--- src/rtl/mpc_coef_rom_stream.sv ---
// Coefficient ROM with a registered random-access read port and an
// independent streaming read port. The stream replays consecutive entries
// from a base address under valid/ready flow control, using a 2-entry
// output buffer so one read can always be in flight.
module mpc_coef_rom_stream #(
    parameter int DataWidth    = 17,
    parameter int AddressWidth = 3,
    parameter int AddressRange = 6,
    parameter int LenWidth     = 8,
    parameter logic [DataWidth-1:0] EvenWord = 'h08000,
    parameter logic [DataWidth-1:0] OddWord  = 'h19220
) (
    input  logic                    clk,
    input  logic                    reset,
    input  logic [AddressWidth-1:0] address0,
    input  logic                    ce0,
    output logic [DataWidth-1:0]    q0,
    input  logic                    start,
    input  logic [AddressWidth-1:0] base,
    input  logic [LenWidth-1:0]     len,
    input  logic                    abort,
    output logic [DataWidth-1:0]    s_data,
    output logic                    s_valid,
    input  logic                    s_ready,
    output logic                    s_last,
    output logic                    busy,
    output logic                    done,
    output logic                    err
);

    typedef enum logic [1:0] {IDLE, RUN, DRAIN} state_t;

    localparam logic [AddressWidth-1:0] LastAddr = AddressWidth'(AddressRange - 1);

    // Entries alternate between two words; out-of-range addresses read as zero.
    function automatic logic [DataWidth-1:0] rom_word(input logic [AddressWidth-1:0] a);
        if (32'(a) >= AddressRange) return '0;
        return a[0] ? OddWord : EvenWord;
    endfunction

    state_t                state_q, state_d;
    logic [DataWidth-1:0]  q0_q, q0_d;
    logic [AddressWidth-1:0] addr_q, addr_d;
    logic [LenWidth-1:0]   len_q, len_d;
    logic [LenWidth-1:0]   issue_q, issue_d;
    logic                  rd_vld_q, rd_vld_d;
    logic [DataWidth-1:0]  rd_data_q, rd_data_d;
    logic                  rd_last_q, rd_last_d;
    logic [1:0]            cnt_q, cnt_d;
    logic [DataWidth-1:0]  buf0_data_q, buf0_data_d;
    logic                  buf0_last_q, buf0_last_d;
    logic [DataWidth-1:0]  buf1_data_q, buf1_data_d;
    logic                  buf1_last_q, buf1_last_d;
    logic                  done_q, done_d;
    logic                  err_q, err_d;
    logic                  pop;
    logic                  issue;
    logic [2:0]            occ;

    // Random-access port: load on enable, otherwise hold.
    always_comb begin
        q0_d = q0_q;
        if (ce0) q0_d = rom_word(address0);
    end

    // Stream control: FSM, read issue with credit, output buffer update.
    always_comb begin
        state_d     = state_q;
        addr_d      = addr_q;
        len_d       = len_q;
        issue_d     = issue_q;
        rd_vld_d    = 1'b0;
        rd_data_d   = rd_data_q;
        rd_last_d   = rd_last_q;
        cnt_d       = cnt_q;
        buf0_data_d = buf0_data_q;
        buf0_last_d = buf0_last_q;
        buf1_data_d = buf1_data_q;
        buf1_last_d = buf1_last_q;
        done_d      = 1'b0;
        err_d       = 1'b0;

        pop = (cnt_q != 2'd0) && s_ready;
        // Occupancy the buffer would have if no new read were issued now.
        occ = {1'b0, cnt_q} + {2'b00, rd_vld_q} - {2'b00, pop};
        issue = (state_q == RUN) && (occ < 3'd2);

        case (state_q)
            IDLE: begin
                if (start) begin
                    if (32'(base) >= AddressRange) begin
                        err_d = 1'b1;
                    end else if (len == '0) begin
                        done_d = 1'b1;
                    end else begin
                        addr_d  = base;
                        len_d   = len;
                        issue_d = '0;
                        state_d = RUN;
                    end
                end
            end
            RUN: begin
                if (issue) begin
                    rd_vld_d  = 1'b1;
                    rd_data_d = rom_word(addr_q);
                    rd_last_d = (issue_q == len_q - LenWidth'(1));
                    addr_d    = (addr_q == LastAddr) ? '0 : addr_q + AddressWidth'(1);
                    issue_d   = issue_q + LenWidth'(1);
                    if (issue_q == len_q - LenWidth'(1)) state_d = DRAIN;
                end
            end
            DRAIN: begin
                if (pop && buf0_last_q) begin
                    state_d = IDLE;
                    done_d  = 1'b1;
                end
            end
            default: state_d = IDLE;
        endcase

        // The read returning this cycle lands in the head if it is free,
        // otherwise in the skid entry.
        case (cnt_q)
            2'd0: begin
                if (rd_vld_q) begin
                    buf0_data_d = rd_data_q;
                    buf0_last_d = rd_last_q;
                    cnt_d       = 2'd1;
                end
            end
            2'd1: begin
                if (rd_vld_q && pop) begin
                    buf0_data_d = rd_data_q;
                    buf0_last_d = rd_last_q;
                end else if (rd_vld_q) begin
                    buf1_data_d = rd_data_q;
                    buf1_last_d = rd_last_q;
                    cnt_d       = 2'd2;
                end else if (pop) begin
                    cnt_d = 2'd0;
                end
            end
            default: begin
                if (pop) begin
                    buf0_data_d = buf1_data_q;
                    buf0_last_d = buf1_last_q;
                    if (rd_vld_q) begin
                        buf1_data_d = rd_data_q;
                        buf1_last_d = rd_last_q;
                    end else begin
                        cnt_d = 2'd1;
                    end
                end
            end
        endcase

        // Cancel discards everything and wins over a simultaneous start.
        if (abort) begin
            state_d  = IDLE;
            rd_vld_d = 1'b0;
            cnt_d    = 2'd0;
            done_d   = 1'b0;
            err_d    = 1'b0;
        end
    end

    // Control and visible output registers with synchronous reset.
    always_ff @(posedge clk) begin
        if (reset) begin
            state_q     <= IDLE;
            q0_q        <= '0;
            rd_vld_q    <= 1'b0;
            cnt_q       <= 2'd0;
            buf0_data_q <= '0;
            buf0_last_q <= 1'b0;
            done_q      <= 1'b0;
            err_q       <= 1'b0;
        end else begin
            state_q     <= state_d;
            q0_q        <= q0_d;
            rd_vld_q    <= rd_vld_d;
            cnt_q       <= cnt_d;
            buf0_data_q <= buf0_data_d;
            buf0_last_q <= buf0_last_d;
            done_q      <= done_d;
            err_q       <= err_d;
        end
    end

    // Datapath registers; only meaningful when qualified by control state.
    always_ff @(posedge clk) begin
        addr_q      <= addr_d;
        len_q       <= len_d;
        issue_q     <= issue_d;
        rd_data_q   <= rd_data_d;
        rd_last_q   <= rd_last_d;
        buf1_data_q <= buf1_data_d;
        buf1_last_q <= buf1_last_d;
    end

    assign q0      = q0_q;
    assign s_data  = buf0_data_q;
    assign s_valid = (cnt_q != 2'd0);
    assign s_last  = buf0_last_q && (cnt_q != 2'd0);
    assign busy    = (state_q != IDLE);
    assign done    = done_q;
    assign err     = err_q;

endmodule

--- config.mk ---
export PLATFORM = asap7
export DESIGN_NAME = mpc_coef_rom_stream
export DESIGN_NICKNAME = d
export VERILOG_FILES = /design/src/rtl/mpc_coef_rom_stream.sv
export SDC_FILE = /design/constraint.sdc
export NUM_CORES = 1
export LEC_CHECK = 0
export BUFFER_PORTS_ARGS = -buffer_cell BUFx2_ASAP7_75t_R
export CAP_MARGIN = 20
export CORE_ASPECT_RATIO = 0.7
export CORE_MARGIN = 1.2
export CORE_UTILIZATION = 58
export CORNER = TC
export CTS_CLUSTER_DIAMETER = 8
export DETAILED_ROUTE_END_ITERATION = 7
export PLACE_DENSITY_LB_ADDON = 0.08
export SLEW_MARGIN = 25
export SYNTH_ARGS = -nofsm -noshare
export SYNTH_HDL_FRONTEND = slang
export SYNTH_SLANG_ARGS = --single-unit
--- constraint.sdc ---
# times in ps, capacitances in fF
create_clock -name clk -period 530 [get_ports clk]
set_input_delay 106 -clock clk [delete_from_list [all_inputs] [get_ports clk]]
set_output_delay 106 -clock clk [all_outputs]
set_load 0.5 [all_outputs]
* Word-level counts from Yosys, hierarchy flattened *
Index checks and enable logic that the tools add are counted.

storage, ports and cells
  flip-flop bits (word level) = 97
  input port bits = 20
  output and inout bits = 39
  logic and storage cells = 128

cells by class
  $add $sub $neg = 5
  order comparisons = 4
  equality and inequality tests = 16
  mux-type cells = 59
  bitwise logic cells = 6
  reductions and logical operators = 23

operators by type and width
  cell                                                  number
  two-way mux 17 bit                                    12
  one-hot mux 17 bit (2 select lines)                   2
  two-way mux 8 bit                                     4
  two-way mux 2 bit                                     12
  two-way mux 1 bit                                     17
  inequality test 2 bit (second input constant)         8
  one-hot mux 8 bit (2 select lines)                    1
  two-way mux 3 bit                                     5
  AND reduction 5 bit                                   2
  >= comparator 3 bit (second input constant)           3
  adder 8 x 1 -> 8 bit (second input constant)          1
  equality test 8 bit                                   1
  zero test 8 bit                                       1
  nonzero test 2 bit                                    4
  subtractor 8 x 1 -> 8 bit (second input constant)     1
  inverter 1 bit                                        6
  one-hot mux 1 bit (2 select lines)                    3
  one-hot mux 2 bit (3 select lines)                    1
  one-hot mux 3 bit (2 select lines)                    1
  AND reduction 3 bit                                   2
  AND reduction 6 bit                                   1
  logical AND 1 bit                                     5
  equality test 2 x 1 -> 1 bit (second input constant)  2
  zero test 2 bit                                       2
  other kinds (16)                                      16

* Depth between registers and ports, before layout *
  depth after elaboration = 8
  gate-level depth with buffers = 8
  depth with buffers taken out = 6

* Worst setup path after synthesis *
OpenSTA, ideal clock, no wires.

  kind = input to register
  start = in s_ready
  end = reg issue_q[5]
  setup time = 15.0 ps
  data arrival time = 310.7 ps
  data required time = 515.0 ps
  path slack = 204.3 ps
  cell stages on the path = 8
  path buffers = 2
  cells stage by stage = BUFx6f > AO21x1 > AND4x1 > OA31x2 > BUFx6f > AND4x1 > XNOR2x1 > AND2x4

between the ends
  cells in the longest elaborated chain, start to end = 6

RTL lines
  item                                    RTL line  RTL
  start: declaration                      24        input logic s_ready,
  logical AND 1 bit                       83        pop = (cnt_q != 2'd0) && s_ready;
  subtractor 3 x 1 -> 3 bit               85        occ = {1'b0, cnt_q} + {2'b00, rd_vld_q} - {2'b00, pop};
  < comparator 3 x 2 -> 1 bit             86        issue = (state_q == RUN) && (occ < 3'd2);
  logical AND 1 bit                       86
  inequality test 2 bit (no source line)  n/a
  AND reduction 5 bit (no source line)    n/a
  end signal: assignment                  195       issue_q <= issue_d;
  end: declaration                        45        logic [LenWidth-1:0] issue_q, issue_d;

Every way passes these cells.
A chain may end at the register's enable or synchronous reset.

* Worst setup path after layout *
  start = reg cnt_q[1]
  end = reg issue_q[6]

between the ends
  cells in the longest elaborated chain, start to end = 7
  elaborated cells between the ends (all ways) = 8
  those cells by class = add/sub (2); order compare (1); eq/ne (1); reduce/logical (4)

RTL lines
  item                                                          RTL line  RTL
  start: declaration                                            49        logic [1:0] cnt_q, cnt_d;
  start signal: assignment                                      183       cnt_q <= cnt_d;
  branches (longest 2 deep; another with adder 2 x 1 -> 3 bit)  n/a
  subtractor 3 x 1 -> 3 bit *                                   85
  < comparator 3 x 2 -> 1 bit *                                 86
  logical AND 1 bit *                                           86
  inequality test 2 bit (no source line) *                      n/a
  AND reduction 5 bit (no source line) *                        n/a

Every way passes the cells marked *.

==> results by group <==
Status
  • Status: finished, final reports clean

CTS
  • Deepest clock path buffer count: 2
  • Count of H-tree levels built during CTS: 2
  • Clock tree from TritonCTS: done
  • Number of buffers inserted during clock tree synthesis: 5
  • Post-CTS setup-driven buffer insertion count: 0
  • CTS clock-pin slew for the worst setup and hold paths: 32 ps
  • Clock tree sinks: 37
  • Number of resized instances in the post-cts repair step: 0
  • Clock latency of the later-clocked register in the worst-skew pair: 53 ps
  • Root Driver: BUFx2_ASAP7_75t_R
  • Number of hold buffers added after cts: 0

Power
  • Leakage power summed over all cells: 27.70 nW
  • Sequential fraction of design power: ~47%
  • Total power divided by cell area: 7513 nW/um2
  • Internal portion of total power: between 150 and 200 uW
  • Proportion of power drawn by the clock network: 20.2%
  • Switching fraction of total power: 32.25%
  • Highest ir drop seen on vdd: approximately 2.4 mV
  • Part of the total power dissipated in combinational logic: 32.3%
  • Reported net switching power: 81.58 uW

STA
  • RSZ-0062 raised after global routing: no
  • Pin slew with the least headroom to its limit: ~110 ps
  • Count of pins over their slew limit: 0
  • Min Clock Period, post-route: roughly 330 ps
  • Worst clock skew: approximately 5.1 ps
  • Hold violation count in the final report: 0
  • Worst slew margin relative to its limit: between 60% and 70%
  • Number of setup violations in the final report: 0
  • Portion of the clock cycle consumed by the worst path in the final layout: 61.60%
  • Top achievable clock speed: 3063 MHz
  • Total negative setup slack: 0 ps

Cells and area
  • Diode insertion count for antenna repair: 0
  • Share of post-route cells with drive strength above 1: 31.10%
  • Filler Cells Inserted: 271
  • Final cell area excluding filler cells: ~34 um2
  • Relative area change from synthesis to final layout: 8.506%
  • Net count of the finished layout: 302

Global route
  • Pin count of the biggest net entering global routing: 14
  • Global-route wire length before repair: approximately 830 um
  • Total global routing track utilization: 6.992%
  • Via count of the first global-routing pass: 1872
  • Overflow left after global routing: 0

Placement
  • Placed instance area: 32.86 um2
  • Number of port buffers: 34
  • Hpwl dp: 428.7 um
  • GPL Wtd Cong: 0.5613

Worst setup path
  • Data required time at the worst endpoint: 583 ps
  • Reg2Reg Setup Slack: 204 ps
  • Critical-path maximum fanout: 13
  • Data arrival, critical path: 379 ps
  • Length in cells of the worst reg-to-reg path: 6
  • Endpoint type of the worst setup path: flop
  • Critical Setup Path Class: reg2reg
  • Startpoint type of the worst setup path: flop

Synth
  • Most frequently used flop master after synthesis: DFFHQNx1_ASAP7_75t_R
  • Largest cells by area after synthesis: DFFHQNx1_ASAP7_75t_R (35%), BUFx2_ASAP7_75t_R (7.8%), AO21x1_ASAP7_75t_R (6.2%)
  • Area leader, netlist: DFFHQNx1_ASAP7_75t_R
  • Share of the yosys chip area belonging to registers: between 30% and 40%
  • Syn Inst Count: between 200 and 300
  • Cell Area, Synth: around 31 um2
  • Synth warn: 1
  • Share of flip-flops with an asynchronous set or reset after synthesis: 0%
  • Number of distinct library cells after synthesis: 32
  • Yosys reg bits: 37
  • Synth top area share: 34.77%
  • Per-instance average area after synthesis: between 0.1 and 0.15 um2

Routing
  • Routed wirelength normalized by instance count: around 1.6 um
  • Vias per inst: 6.336
  • Post-route antenna net violation count: 0
  • Drt drc: 0
  • Routed wire length: 523 um
  • Via Count: ~2.1k
  • First-pass iteration count of the detailed router: 4
  • DRC marker count from the first detailed-route iteration: 52

Floorplanning
  • Initial core utilization: 60.08%
  • Number of cell rows: 22
  • Area inside the core boundary: approximately 52 um2
  • Full die area: 94.91 um2
  • Top-level port count: 59
  • Die outline width: 11.14 um
  • Height of the die: 8.519 um

Hold path
  • Worst hold path class: reg2reg
  • Hold Path Cell Cnt: 2

Job
  • Max Cap Violations: 0
==> Yosys cell counts (3+ instances only) <==
| cell type | count |
|---|---|
| AND2x2_ASAP7_75t_R | 11 |
| AO22x1_ASAP7_75t_R | 4 |
| NOR2x1_ASAP7_75t_R | 16 |
| OR3x1_ASAP7_75t_R | 3 |
| XNOR2x2_ASAP7_75t_R | 10 |
| AO21x1_ASAP7_75t_R | 22 |
| BUFx6f_ASAP7_75t_R | 3 |
| AND5x1_ASAP7_75t_R | 3 |
| BUFx2_ASAP7_75t_R | 33 |
| OA21x2_ASAP7_75t_R | 10 |
| NAND3x1_ASAP7_75t_R | 3 |
| INVx1_ASAP7_75t_R | 30 |
| AND3x1_ASAP7_75t_R | 17 |
| OR4x1_ASAP7_75t_R | 3 |
| OA211x2_ASAP7_75t_R | 8 |
| DFFHQNx1_ASAP7_75t_R | 37 |
| AO221x1_ASAP7_75t_R | 3 |
| NAND2x1_ASAP7_75t_R | 14 |
| AND4x1_ASAP7_75t_R | 6 |
==> path summary, 6_finish.rpt <==
path / from / to
worst min-delay path: rd_data_q[12] / buf1_data_q[12]
worst min register to register: rd_data_q[12] / buf1_data_q[12]
worst max-delay path: cnt_q[1] / issue_q[6]
worst max register to register: cnt_q[1] / issue_q[6]
==> cell usage in the layout, fill, tap and decap left out, types with 3 or more instances in the layout <==
master / instances
BUFx2_ASAP7_75t_R: 39
XNOR2x2_ASAP7_75t_R: 10
OA21x2_ASAP7_75t_R: 10
TIELOx1_ASAP7_75t_R: 24
AO221x1_ASAP7_75t_R: 3
NAND2x1_ASAP7_75t_R: 14
AND5x1_ASAP7_75t_R: 3
AO21x1_ASAP7_75t_R: 22
INVx1_ASAP7_75t_R: 30
AND4x1_ASAP7_75t_R: 6
NOR2x1_ASAP7_75t_R: 16
NAND3x1_ASAP7_75t_R: 3
AO22x1_ASAP7_75t_R: 4
AND3x1_ASAP7_75t_R: 17
AND2x2_ASAP7_75t_R: 11
OA211x2_ASAP7_75t_R: 8
OR3x1_ASAP7_75t_R: 3
OR4x1_ASAP7_75t_R: 3
DFFHQNx1_ASAP7_75t_R: 37
==> registers in the layout, indices dropped and copies added (netlist names) <==
signal,cells
addr_q,3
buf0_last_q,1
buf1_data_q,2
buf1_last_q,1
cnt_q,2
done,1
err,1
issue_q,8
len_q,8
q0,2
rd_data_q,2
rd_last_q,1
rd_vld_q,1
s_data,2
state_q,2
==> power groups by stage <==
stage               combinational [mW]  sequential, mW  clock [mW]
floorplan                       0.0762           0.122           0
global placement                0.0805           0.124           0
detailed placement              0.0811           0.124           0
CTS                             0.0815           0.120      0.0519
global route                    0.0870           0.121      0.0543
finish                          0.0818           0.120      0.0512
==> worst max-delay path: stages (launching register included) <==
cell and delay (ps):
DFFHQNx1_ASAP7_75t_R 100, AO21x1_ASAP7_75t_R 33, AND4x1_ASAP7_75t_R 33, OA31x2_ASAP7_75t_R 53
AND5x1_ASAP7_75t_R 50, XNOR2x2_ASAP7_75t_R 36, AND2x2_ASAP7_75t_R 19
==> through the flow <==
step | hold WS [ps] | util [%] | power, mW | std cells | setup WS [ps]
2_1_floorplan | 66.26 | - | 0.1980 | 278 | 204.3
3_3_place_gp | 68.85 | 63.64 | 0.2041 | 319 | 167.8
3_5_place_dp | 69.45 | 63.64 | 0.2049 | 319 | 166.2
4_1_cts | 69.04 | 65.19 | 0.2532 | 327 | 204.6
5_1_grt | 65.84 | 65.19 | 0.2623 | 327 | 195.7
6_report | 68.49 | 65.19 | 0.2529 | 327 | 203.5
==> per-layer routing <==
metal,vias to the layer above,routed length [um],global-route usage [%]
M2,1055,249,18.25
M1,856,-,-
M4,33,65,3.957
M6,0,0,0
M7,-,0,0
M5,0,29,2.791
M3,128,178,9.642
==> kinds of logic (layout without fill, tap and decap cells) <==
kind of cell | after synthesis | after routing | synth area share (%)
simple gates | 81 | 81 | 24.86
buf+inv | 67 | 72 | 13.67
compound gates | 56 | 56 | 19.78
flops | 37 | 37 | 34.77
xor+xnor | 13 | 13 | 6.767
other cells | 1 | 24 | 0.1410
==> final cells by class <==
class                      instances  area (um2)  share of cell area (%)
tie                               24       1.050                   3.118
tap                               44       1.283                   3.811
timing repair buffer              34       2.479                   7.362
multi-input combinational        150       15.95                   47.38
inverter                          30       1.312                   3.898
sequential                        37       10.79                   32.05
clock buffer                       8      0.8019                   2.382
Note: power is estimated with default switching activity, not from simulation.
